File: src/rtl/sar_comp.sv
// Successive-approximation search engine: drives an svreal-format trial code and
// binary-searches, one comparator bit per step, for the largest code not exceeding the unknown.
module sar_comp #(
    parameter int WIDTH    = 16,
    parameter int EXPONENT = -8,
    parameter int SETTLE   = 1
) (
    input  logic                    clk,
    input  logic                    rst,
    input  logic                    start_i,
    input  logic                    cmp_i,
    output logic signed [WIDTH-1:0] dac_o,
    output logic signed [WIDTH-1:0] result_o,
    output logic                    busy_o,
    output logic                    done_o,
    output logic                    valid_o
);

    localparam int              CW   = (SETTLE < 1) ? 1 : $clog2(SETTLE + 1);
    localparam int              KW   = (WIDTH < 2) ? 1 : $clog2(WIDTH);
    localparam logic [CW-1:0]   LAST = CW'(SETTLE);
    localparam logic [WIDTH-1:0] MSB = {1'b1, {(WIDTH-1){1'b0}}};

    // EXPONENT only labels the svreal format of the codes; it never changes the search.
    if (WIDTH < 2 || SETTLE < 0 || EXPONENT < -1024 || EXPONENT > 1024) begin : g_paramCheck
        $error("sar_comp: unsupported parameter values");
    end

    typedef enum logic {
        IDLE,
        HOLD
    } state_t;

    state_t             r_state;
    logic [WIDTH-1:0]   r_u;
    logic [KW-1:0]      r_k;
    logic [CW-1:0]      r_cnt;
    logic [WIDTH-1:0]   r_dac;
    logic [WIDTH-1:0]   r_result;
    logic               r_busy;
    logic               r_done;
    logic               r_valid;

    logic [WIDTH-1:0]   w_kBit;
    logic [WIDTH-1:0]   w_uDecided;
    logic [WIDTH-1:0]   w_uNext;

    // u is offset binary: clearing bit k when the trial overshoots, then arming bit k-1.
    always_comb begin
        w_kBit     = WIDTH'(1) << r_k;
        w_uDecided = cmp_i ? (r_u & ~w_kBit) : r_u;
        w_uNext    = w_uDecided;
        if (r_k != '0) begin
            w_uNext = w_uDecided | (w_kBit >> 1);
        end
    end

    always_ff @(posedge clk or posedge rst) begin
        if (rst) begin
            r_state  <= IDLE;
            r_u      <= MSB;
            r_k      <= KW'(WIDTH - 1);
            r_cnt    <= '0;
            r_dac    <= '0;
            r_result <= '0;
            r_busy   <= 1'b0;
            r_done   <= 1'b0;
            r_valid  <= 1'b0;
        end else begin
            r_done <= 1'b0;
            case (r_state)
                IDLE: begin
                    if (start_i) begin
                        r_u     <= MSB;
                        r_k     <= KW'(WIDTH - 1);
                        r_cnt   <= '0;
                        r_dac   <= '0;
                        r_busy  <= 1'b1;
                        r_state <= HOLD;
                    end
                end
                HOLD: begin
                    if (r_cnt == LAST) begin
                        r_cnt <= '0;
                        r_u   <= w_uNext;
                        r_dac <= w_uNext ^ MSB;
                        if (r_k == '0) begin
                            r_result <= w_uNext ^ MSB;
                            r_done   <= 1'b1;
                            r_valid  <= 1'b1;
                            r_busy   <= 1'b0;
                            r_state  <= IDLE;
                        end else begin
                            r_k <= r_k - 1'b1;
                        end
                    end else begin
                        r_cnt <= r_cnt + 1'b1;
                    end
                end
                default: r_state <= IDLE;
            endcase
        end
    end

    assign dac_o    = r_dac;
    assign result_o = r_result;
    assign busy_o   = r_busy;
    assign done_o   = r_done;
    assign valid_o  = r_valid;

endmodule

File: config.mk
export PLATFORM = ihp-sg13g2
export DESIGN_NAME = sar_comp
export DESIGN_NICKNAME = d
export VERILOG_FILES = /design/src/rtl/sar_comp.sv
export SDC_FILE = /design/constraint.sdc
export NUM_CORES = 1
export LEC_CHECK = 0
export ABC_AREA = 1
export BUFFER_PORTS_ARGS = -buffer_cell sg13g2_buf_2
export CAP_MARGIN = 20
export CORE_MARGIN = 20
export CORE_UTILIZATION = 56
export CTS_CLUSTER_DIAMETER = 30
export DETAILED_ROUTE_END_ITERATION = 12
export PLACE_DENSITY = 0.93
export SLEW_MARGIN = 20
export SYNTH_ARGS = -nofsm -noshare
export SYNTH_HDL_FRONTEND = slang
export SYNTH_SLANG_ARGS = --single-unit
File: constraint.sdc
create_clock -name clk -period 1.3 [get_ports clk]
set_input_delay 0.195 -clock clk [delete_from_list [all_inputs] [get_ports clk]]
set_output_delay 0.195 -clock clk [all_outputs]
set_load 0.01 [all_outputs]
# --- Word level (Yosys, flattened, before mapping) ---
# Index checks and enable logic that the tools add are counted.
word_totals:
  register_bits: 57
  in_bits: 4
  output_inout_bits: 35
  word_cells: 53
classes:
  addsub: 2
  n_eq_ne: 4
  shift: 1
  muxes: 26
  n_bitwise: 5
  reduce_logical: 6
ops:
  columns: ["op", "n"]
  rows:
  - ["2-to-1 mux 16 bit", 6]
  - ["one-hot mux 16 bit (2 select lines)", 2]
  - ["bitwise AND 16 bit", 1]
  - ["NOT 16 bit", 1]
  - ["OR 16 x 15 -> 16 bit", 1]
  - ["<< shifter 1 x 4 -> 16 bit (first input constant)", 1]
  - ["2-to-1 mux 4 bit", 3]
  - ["2-to-1 mux 1 bit", 11]
  - ["AND reduction 3 bit", 3]
  - ["one-hot mux 4 bit (2 select lines)", 1]
  - ["one-hot mux 1 bit (2 select lines)", 3]
  - ["zero test 4 bit", 1]
  - ["!= test 2 x 1 -> 1 bit (second input constant)", 2]
  - ["!= test 2 bit (second input constant)", 2]
  - ["nonzero test 4 bit", 1]
  - ["subtractor 4 x 1 -> 4 bit (second input constant)", 1]
  - ["NOT 1 bit", 2]
  - ["AND reduction 2 bit", 1]
  - ["adder 1 bit (second input constant)", 1]

# --- Depth between registers and ports, before layout ---
# Gate-level depths: netlist of run 1.
depth:
  depth_word: 9
  depth_mapped: 8
  mapped_depth_nobuf: 7

# --- Worst setup path before layout of run 1 ---
# No wires, ideal clock.
synth_path:
  path_kind: "register to register"
  from: "register r_k[0]"
  to: "register r_result[15], in the netlist result_o[15]"
  setup_time_ns: 0.126
  arrival_ns: 0.789
  t_required_ns: 1.174
  setup_slack_ns: 0.385
  stages_incl_launch_ff: 9
  path_buffers: 2
  synth_period_minus_slack_ns: 0.915
  cell_sequence: "dfrbpq_1 -> nand2_2 -> nor3_2 -> nand3_1 -> buf_4 -> inv_8 -> buf_16 -> nand2_2 -> o21ai_1"
synth_between:
  elab_chain_len: 7
  word_cells_on_any_way: 10
  classes_between: "1 x shift; 2 x mux; 4 x bitwise; 3 x reduce/logical"
synth_lines:
  columns: ["element", "line", "rtl"]
  rows:
  - ["start, declared", "36", "logic [KW-1:0] r_k;"]
  - ["start signal, assigned", "62", "r_k <= KW'(WIDTH - 1);"]
  - ["start signal, assigned", "75", "r_k <= KW'(WIDTH - 1);"]
  - ["start signal, assigned", "94", "r_k <= r_k - 1'b1;"]
  - ["<< shifter 1 x 4 -> 16 bit", "50", "w_kBit = WIDTH'(1) << r_k;"]
  - ["NOT 16 bit", "51", "w_uDecided = cmp_i ? (r_u & ~w_kBit) : r_u;"]
  - ["bitwise AND 16 bit", "51", null]
  - ["2-to-1 mux 16 bit", "51", null]
  - ["OR 16 x 15 -> 16 bit", "54", "w_uNext = w_uDecided | (w_kBit >> 1);"]
  - ["2-to-1 mux 16 bit", "53", "if (r_k != '0) begin"]
  - ["NOT 1 bit (no line)", null, null]
  - ["end signal, assigned", "88", "r_result <= w_uNext ^ MSB;"]
  - ["end, declared", "39", "logic [WIDTH-1:0] r_result;"]
# Several ways; a longest one is shown, not always the timed one.
# A chain may end at the register's enable or synchronous reset.

# --- Worst setup path in the final report of run 1 ---
layout_path:
  from: "register r_k[3]"
  to: "register r_result[15], in the netlist result_o[15]"
# Same word-level chain as after synthesis.

==> results of run 1 <==
path summary, 6_finish.rpt:
check	startpoint	end	slack [ns]	cells after the start
worst min-delay path	start_i	r_state	0.15	3
max in group asynchronous	rst	valid_o	0.64	4
min in group asynchronous	rst	r_state	0.31	2
worst min register to register	valid_o	valid_o	0.29	1
worst max register to register	r_k[3]	result_o[15]	0.12	8
worst max-delay path	r_k[3]	result_o[15]	0.12	8
flip-flops by register name, indices dropped and copies added, names as in the netlist:
signal,cells
r_cnt,1
result_o,16
valid_o,1
r_k,4
busy_o,1
done_o,1
dac_o,1
r_u,16
r_state,1
worst register-to-register path, stage by stage (launching register included):
cell and delay [ns]:
dfrbpq_1 0.28, inv_4 0.08, nor3_2 0.13, nand3_1 0.11, buf_2 0.16, inv_8 0.05
buf_2 0.13, nand2_2 0.06, o21ai_1 0.04
per-layer routing:
layer   vias to the layer above  share of wire [%]
Metal5                        -              0.044
Metal2                      826                 52
Metal1                      969                  -
Metal3                       56                 45
Metal4                        2                3.5
power by group through the flow:
stage	Combinational, mW	Clock, mW	Sequential, mW
2_1_floorplan	1.06	0	2.79
3_3_place_gp	1.62	0	2.77
3_5_place_dp	1.65	0	2.79
4_1_cts	1.67	0.567	2.77
5_1_grt	1.85	0.620	2.81
6_report	1.65	0.555	2.76
per-stage QoR:
stage                     instance area (µm²)  instances  hold WS, ns  utilization, %  total power, mW
after floorplan                          3930        268        0.280               -             3.85
after CTS                                4350        322        0.151            65.7             5.01
final                                    4350        322        0.153            65.7             4.97
after global placement                   4190        307        0.275            63.2             4.39
after global routing                     4350        322        0.140            65.7             5.28
after detailed placement                 4190        307        0.281            63.2             4.44
final cells by class:
cell class,count,area (µm²)
inverters,16,109
flip-flops and latches,42,2060
clock inverters,6,32.7
fillers,339,2280
multi-input cells,184,1470
repair buffers,65,553
clock buffers,9,131
logic make-up after synthesis:
| group | synth area share, % |
|---|---|
| AO/OA/AOI/OAI | 2.54 |
| buffers and inverters | 10.2 |
| flip-flops | 52.4 |
| AND/OR/NAND/NOR | 34.9 |
cell usage in the layout, fill, tap and decap left out, drive strengths merged:
master  instances
a21oi           5
buf            74
dfrbpq         42
inv            22
nand2         131
nand2b          1
nand3          16
nand4          11
nor2           11
nor3            3
o21ai           6
==> reports/results.tsv, run 1 <==
stage	metric	value	unit
synth	avgSynthCellArea	14.7	µm²
global_routing	use_metal3	9.82	%
timing	setup_violations	0	
setup_path	critical_path.most_common_cell	buf_2	
clock_network	cts_tree	done	
synth	yosysTopAreaCellShare	52.4	%
drt	wl_metal2	3550	µm
clock_network	clk_path_buf_depth	2	
drt	vias	1853	
timing	fmax	848	MHz
synth	synth_area_leaders	dfrbpq_1, nand2_1, buf_1	
global_routing	grt_pass1_vias	1790	
clock_network	ctsResizeCount	0	
setup_path	arrival	1.28	ns
setup_path	cp_num_buf_inv	4	
timing	grt_setup_unrepaired	no	
die	die-area	15300	µm²
synth	synth-seq-cells	42	
power_and_ir_drop	p_seq_share	55.6	%
place	gp_congestion	0.487	
setup_path	end_kind	flip-flop	
global_routing	grt_pass1_wl	10900	µm
die	initial_utilization	59.3	%
timing	max-slew-margin-rel	90.1	%
min_path	hp-class	input port to flip-flop	
global_routing	overflow	0	
synth	synth_most_common_cell	nand2_1	
drt	drc_errors	0	
clock_network	postCtsSetupBuffers	0	
drt	viasPerCell	5.75	
drt	metal4_length	241	µm
timing	finalHoldViolCount	0	
setup_path	crit_chain	inv_4, nor3_2, nand3_1, buf_2, inv_8, buf_2, nand2_2, o21ai_1	
die	chipHeight	124	µm
timing	worst_slew_pin_slew	0.249	ns
die	design.portCount	39	
die	fp.dieW	124	µm
setup_path	cp_max_fo	8	
global_routing	grtUsageTotal	6.28	%
timing	skew	0.00675	ns
synth	yosys.area.top_type	dfrbpq_1	
status	outcome	finished, final reports clean	
timing	timing.final.crit_share	90.8	%
synth	ys_types	21	
timing	drv_slew	0	
synth	synth.cell_area	3930	µm²
run	drv_cap	0	
setup_path	crit_slowest_cell	dfrbpq_1	
power_and_ir_drop	p_int	3.42	mW
power_and_ir_drop	power_density	1140	nW/µm²
power_and_ir_drop	sw_frac_of_total	31.1	%
clock_network	cts_sinks	42	
setup_path	required	1.40	ns
power_and_ir_drop	clock_power_share	11.2	%
global_routing	gr-usage-metal2	16.1	%
global_routing	use_metal4	0	%
place	post-place-ws	0.160	ns
drt	drt_iter0_drc	129	
timing	drv_fanout	0	
drt	routedWlPerCell	21.3	µm
clock_network	cts.clk_slew.worst_paths	0.05	ns
global_routing	antenna_found_initial	0	
timing	post-route-min-period	1.18	ns
timing	finalSetupTns	0	ns
drt	wl	6850	µm
synth	syn-num-nets	272	
power_and_ir_drop	p_sw	1.55	mW
clock_network	clock_latency	0.23	ns
power_and_ir_drop	p_comb_share	33.2	%
clock_network	root_buffer	buf_4	
place	place_hpwl	5300	µm
global_routing	grt_max_degree	9	
power_and_ir_drop	p_leak	165	nW
drt	dr.pass1.iters	4	
global_routing	grt.busiest_layer	Metal2	
layout	areaGrowthSynthToFinish	10.8	%
synth	syn_inst	268	
layout	drive_above_1_share	20.2	%
clock_network	cts_made_buffers	9	
synth	synth_common_cells	nand2_1, dfrbpq_1, buf_1	
place	port_buffers	38	
clock_network	cts_hold_repair.buffers	0	
die	num_rows	21	
power_and_ir_drop	ir_drop	11.7	mV
setup_path	crit_family	buffers and inverters	
synth	yosys_warnings	1	
setup_path	cp-start-kind	flip-flop	
drt	dr_wl_metal3	3050	µm
synth	ys_seq_area_share	52.4	%
die	coreArea	6630	µm²
clock_network	cts_htree_levels	3	
setup_path	max_stage_delay	0.28	ns
setup_path	path_class	flip-flop to flip-flop	
layout	final_net_count	322	
synth	synth_top_flop_cell	dfrbpq_1	
drt	drtAntennaViolNets	0	
timing	layout_setup_ws	0.120	ns
die	num_tap_cells	0	
layout	antennaDiodeCount	0	
No activity file was read; power rests on OpenSTA's default activity.
==> run 2, diff against run 1 <==
- RECOVER_POWER: default -> 100
==> run 2 against run 1 <==
Worst hold slack gained 0.0010 ns. Setup slack gained 0.0071 ns. Die area is the same. Register-to-register slack is essentially flat. Sequential power is essentially flat. Sequential share of layout area grew 1.0 points. Combinational power shrank 6%. Clock skew shrank 0.0014 ns. Critical path type unchanged. Largest power group unchanged.
==> reports/results.tsv, run 2 (synthesized netlist as in run 1, its figures left out) <==
stage	metric	value	unit	change
layout	final_net_count	322		unchanged
drt	drc_errors	0		unchanged
drt	metal4_length	165	µm	-32%
layout	mostFrequentLayoutCells	nand2_1, buf_1, dfrbpq_1		
layout	areaGrowthSynthToFinish	8.45	%	
setup_path	arrival	1.27	ns	about the same
global_routing	overflow	0		unchanged
place	post-place-ws	0.160	ns	unchanged
timing	timing.final.crit_share	90.2	%	-0.55 points
place	port_buffers	38		unchanged
die	die-area	15300	µm²	unchanged
global_routing	grt_pass1_vias	1790		unchanged
clock_network	cts_made_buffers	9		unchanged
layout	antennaDiodeCount	0		unchanged
timing	setup_violations	0		unchanged
setup_path	path_class	flip-flop to flip-flop		
power_and_ir_drop	power_density	1140	nW/µm²	about the same
layout	final_common_cell	nand2_1		
global_routing	grt_max_degree	9		unchanged
drt	routedWlPerCell	21.1	µm	-0.69%
die	fp.dieW	124	µm	unchanged
clock_network	cts_hold_repair.buffers	0		unchanged
timing	finalSetupTns	0	ns	unchanged
drt	wl	6810	µm	-0.69%
setup_path	crit_slowest_cell	dfrbpq_1		
clock_network	cts.clk_slew.worst_paths	0.05	ns	about the same
timing	skew	0.00539	ns	-0.00136 ns
setup_path	max_stage_delay	0.29	ns	about the same
timing	max-slew-margin-rel	87.2	%	-2.9 points
timing	fmax	853	MHz	+0.61%
timing	drv_slew	0		unchanged
clock_network	cts_sinks	42		unchanged
setup_path	critical_path.most_common_cell	buf_2		
run	drv_cap	0		unchanged
clock_network	root_buffer	buf_4		
timing	post-route-min-period	1.17	ns	-0.00712 ns
clock_network	cts_tree	done		
setup_path	cp_max_fo	8		unchanged
die	num_rows	21		unchanged
global_routing	grtUsageTotal	6.28	%	unchanged
clock_network	clk_path_buf_depth	2		unchanged
clock_network	ctsResizeCount	0		unchanged
die	chipHeight	124	µm	unchanged
drt	wl_metal2	3600	µm	+1.3%
timing	finalHoldViolCount	0		unchanged
timing	drv_fanout	0		unchanged
drt	drt_iter0_drc	93		-28%
layout	drive_above_1_share	6.83	%	-13 points
timing	grt_setup_unrepaired	no		
clock_network	postCtsSetupBuffers	0		unchanged
setup_path	crit_chain	inv_4, nor3_2, nand3_1, buf_2, inv_8, buf_2, nand2_1, o21ai_1		
timing	layout_setup_ws	0.127	ns	+0.00712 ns
die	num_tap_cells	0		unchanged
timing	worst_slew_pin_slew	0.322	ns	+0.0732 ns
die	design.portCount	39		unchanged
setup_path	cp-start-kind	flip-flop		
place	gp_congestion	0.487		unchanged
setup_path	required	1.40	ns	about the same
global_routing	antenna_found_initial	0		unchanged
drt	viasPerCell	5.73		-0.38%
die	initial_utilization	59.3	%	unchanged
status	outcome	finished, final reports clean		
power_and_ir_drop	ir_drop	16.0	mV	+37%
clock_network	cts_htree_levels	3		unchanged
drt	vias	1846		-0.38%
die	coreArea	6630	µm²	unchanged
clock_network	clock_latency	0.23	ns	about the same
layout	fill_cells	361		+6.5%
drt	dr.pass1.iters	4		unchanged
drt	dr_wl_metal3	3040	µm	-0.46%
setup_path	end_kind	flip-flop		
global_routing	grt_pass1_wl	10900	µm	unchanged
min_path	hp-class	input port to flip-flop		
drt	drtAntennaViolNets	0		unchanged
place	place_hpwl	5300	µm	unchanged
power_and_ir_drop	p_leak	164	nW	-0.62%
run 2: through the flow:
step	cells	power (mW)	cell area, µm²	utilization [%]	hold slack [ns]
2_1_floorplan	268	3.85	3930	-	0.280
3_3_place_gp	307	4.39	4190	63.2	0.275
3_5_place_dp	307	4.44	4190	63.2	0.281
4_1_cts	322	5.01	4350	65.7	0.151
6_report	322	4.87	4260	64.3	0.154
5_1_grt	322	5.17	4260	64.3	0.140
run 2: final timing paths:
path	slack [ns]	from	to	depth (start not counted)
setup / recovery	0.13	r_k[3]	result_o[15]	8
hold / removal	0.15	start_i	r_state	3
setup reg to reg	0.13	r_k[3]	result_o[15]	8
hold reg to reg	0.28	valid_o	valid_o	1
max in group asynchronous	0.47	rst	valid_o	4
min in group asynchronous	0.30	rst	r_state	2
run 2: power by group:
| part | switching [mW] | internal [mW] |
|---|---|---|
| registers | 0.229 | 2.53 |
| clock network | 0.288 | 0.268 |
| logic | 1.02 | 0.534 |
| total | 1.54 | 3.33 |
run 2: worst max-delay path: cells and delay by family, from the launching register on:
kind	cells	cell delay [ns]
buffers and inverters	4	0.41
AND/OR/NAND/NOR	3	0.31
AO/OA/AOI/OAI	1	0.04
flip-flops	1	0.29
run 2: layout make-up:
type | instances | area [µm²] | share of cell area, %
inverters | 16 | 107 | 2.51
clock buffers | 9 | 131 | 3.07
flip-flops and latches | 42 | 2060 | 48.3
repair buffers | 65 | 481 | 11.3
multi-input cells | 184 | 1450 | 34.1
clock inverters | 6 | 32.7 | 0.766
run 2: routing by layer:
| metal | GRT usage [%] | up-vias | share of wire (%) |
|---|---|---|---|
| Metal5 | 0 | - | 0 |
| Metal4 | 0 | 0 | 2.4 |
| Metal3 | 9.82 | 42 | 45 |
| Metal2 | 16.1 | 834 | 53 |
| Metal1 | - | 970 | - |
==> run 3, diff against run 2 <==
- GPL_TIMING_DRIVEN: default -> 0
- clock period: 1.3 -> 1.2 ns (I/O delays scaled with it)
==> run 3 against run 2 <==
Critical path depth up 1. Largest cell class unchanged. Routed wire length up 11%. Combinational power up 22%. Critical endpoint is now result_o[4]. Register-to-register slack worse by 0.08 ns. Fmax up 2.0%. Die area unchanged. Power up 13%. Sequential power up 9.1%. Global-route usage up 0.43 points.
==> reports/results.tsv, run 3 (synthesized netlist as in run 1, its figures left out) <==
stage	metric	value	unit	change
status	outcome	finished, final reports clean		
setup_path	r2r_end	result_o[4]		
layout	final_net_count	341		+5.9%
die	num_rows	21		unchanged
timing	fmax	870	MHz	+2.0%
die	die-area	15300	µm²	unchanged
clock_network	clk_path_buf_depth	2		unchanged
setup_path	cp_max_fo	8		unchanged
power_and_ir_drop	p_leak	153	nW	-6.6%
die	fp.dieW	124	µm	unchanged
timing	timing.final.crit_share	95.8	%	+5.6 points
global_routing	grt_pass1_wl	11600	µm	+6.1%
setup_path	arrival	1.26	ns	about the same
timing	worst_slew_pin_slew	0.242	ns	-0.0800 ns
die	initial_utilization	59.3	%	unchanged
place	place_hpwl	5740	µm	+8.4%
setup_path	r2r_start	r_k[0]		
drt	viasPerCell	5.72		-0.15%
layout	post-route-cell-area	4550	µm²	+6.9%
layout	post-route-util	68.7	%	+4.4 points
drt	drc_errors	0		unchanged
timing	drv_slew	0		unchanged
layout	drive_above_1_share	11.7	%	+4.9 points
clock_network	cts.clk_slew.worst_paths	0.05	ns	about the same
die	coreArea	6630	µm²	unchanged
timing	max-slew-margin-rel	90.3	%	+3.2 points
power_and_ir_drop	power_density	1210	nW/µm²	+5.9%
place	dp_cells	324		+5.5%
die	chipHeight	124	µm	unchanged
min_path	hp-class	input port to flip-flop		
global_routing	grtUsageTotal	6.71	%	+0.43 points
drt	routedWlPerCell	22.1	µm	+4.4%
layout	final_common_cell	nand2_1		
global_routing	grt_pass1_vias	1887		+5.4%
min_path	min_from	start_i		
setup_path	cp-start-kind	flip-flop		
layout	areaGrowthSynthToFinish	15.9	%	
timing	setup_violations	0		unchanged
clock_network	cts_sinks	42		unchanged
place	port_buffers	38		unchanged
drt	dr.pass1.iters	4		unchanged
clock_network	clock_latency	0.22	ns	about the same
setup_path	r2r_cells	9		+1
layout	mostFrequentLayoutCells	nand2_1, buf_1, dfrbpq_1		
drt	drtAntennaViolNets	0		unchanged
timing	post-route-min-period	1.15	ns	-0.0232 ns
timing	skew	0.00263	ns	-0.00276 ns
layout	fin_cells	341		+5.9%
timing	finalHoldViolCount	0		unchanged
min_path	hold_depth	3		unchanged
clock_network	root_buffer	buf_4		
global_routing	overflow	0		unchanged
clock_network	cts_tree	done		
global_routing	antenna_found_initial	0		unchanged
power_and_ir_drop	ir_drop	22.4	mV	+40%
place	gp_congestion	0.491		+0.90%
run	drv_cap	0		unchanged
clock_network	cts_htree_levels	3		unchanged
drt	wl	7520	µm	+11%
die	num_tap_cells	0		unchanged
drt	vias	1952		+5.7%
timing	drv_fanout	0		unchanged
setup_path	required	1.31	ns	-0.09 ns
setup_path	end_kind	flip-flop		
setup_path	rrSetupSlack	0.05	ns	-0.08 ns
drt	drt_iter0_drc	152		+63%
die	design.portCount	39		unchanged
layout	antennaDiodeCount	0		unchanged
min_path	holdPathEnd	r_state		
setup_path	path_class	flip-flop to flip-flop		
place	placed_cell_area	4410	µm²	+5.1%
clock_network	cts_made_buffers	9		unchanged
global_routing	grt_max_degree	9		unchanged
## run 3: cell count changes in the layout (fill, tap and decap cells not counted), moves of 2 or more
cell      previous run  this run
buf_1               60        71
buf_16               0         2
buf_4                9        11
nand2_1            129       126
dfrbpq_1            42        38
buf_2                5         7
buf_8                0         2
nand2_2              2         5
dfrbpq_2             0         4
nor2_2               2         4
nor2_1               9         7
## run 3: layout make-up
| type | count | area (µm²) |
|---|---|---|
| timing repair buffer | 58 | 445 |
| buffer | 26 | 301 |
| multi-input combinational | 184 | 1470 |
| sequential | 42 | 2060 |
| clock buffer | 9 | 131 |
| inverter | 16 | 109 |
| fill | 345 | 2080 |
| clock inverter | 6 | 32.7 |
## run 3: timing repair
| action | in CTS | in global routing |
|---|---|---|
| gates cloned | 0 | 0 |
| setup buffers | 1 | 1 |
| resized for setup | 3 | 8 |
| endpoints found under the setup margin | 18 | 18 |
| hold buffers | 0 | 0 |
| pin swaps | 1 | 1 |
| endpoints found under the hold margin | 0 | 0 |
## run 3: how the worst max path moves through the flow
stage / cells after the start / end / start / slack [ns]
after floorplan: 1 / busy_o / rst / 0.08
after global placement: 2 / valid_o / rst / -0.25
after detailed placement: 9 / result_o[4] / r_k[0] / -0.09
after CTS: 9 / result_o[4] / r_k[3] / 0.006
after global routing: 9 / result_o[4] / r_k[0] / -0.03
final: 9 / result_o[4] / r_k[0] / 0.05
## run 3: metal layers
metal	vias up	wire length [µm]	track usage [%]
Metal5	-	0	0
Metal4	0	432	0
Metal3	86	3310	10.5
Metal2	855	3790	17.2
Metal1	1011	-	-
## run 3: per-stage QoR
stage / worst slack, ns / setup TNS, ns / hold slack (ns) / total power [mW]
final: 0.0505 / 0 / 0.140 / 5.50
after global routing: -0.0257 / -0.153 / 0.126 / 5.85
after CTS: 0.00644 / 0 / 0.132 / 5.60
after detailed placement: -0.0926 / -0.846 / 0.275 / 4.97
after global placement: -0.249 / -10.20 / 0.272 / 4.82
after floorplan: 0.0800 / 0 / 0.280 / 4.17
## run 3: critical path: stages, from the launching register on
cell      delay, ns
dfrbpq_2       0.23
nand2_2        0.10
nor3_2         0.12
nand3_1        0.14
buf_8          0.13
inv_8          0.03
buf_16         0.07
buf_4          0.11
nand2_1        0.07
nand2_1        0.04
## run 3: where the power goes
group / internal, mW / switching (mW)
Sequential: 2.75 / 0.256
Combinational: 0.715 / 1.18
Clock: 0.290 / 0.313
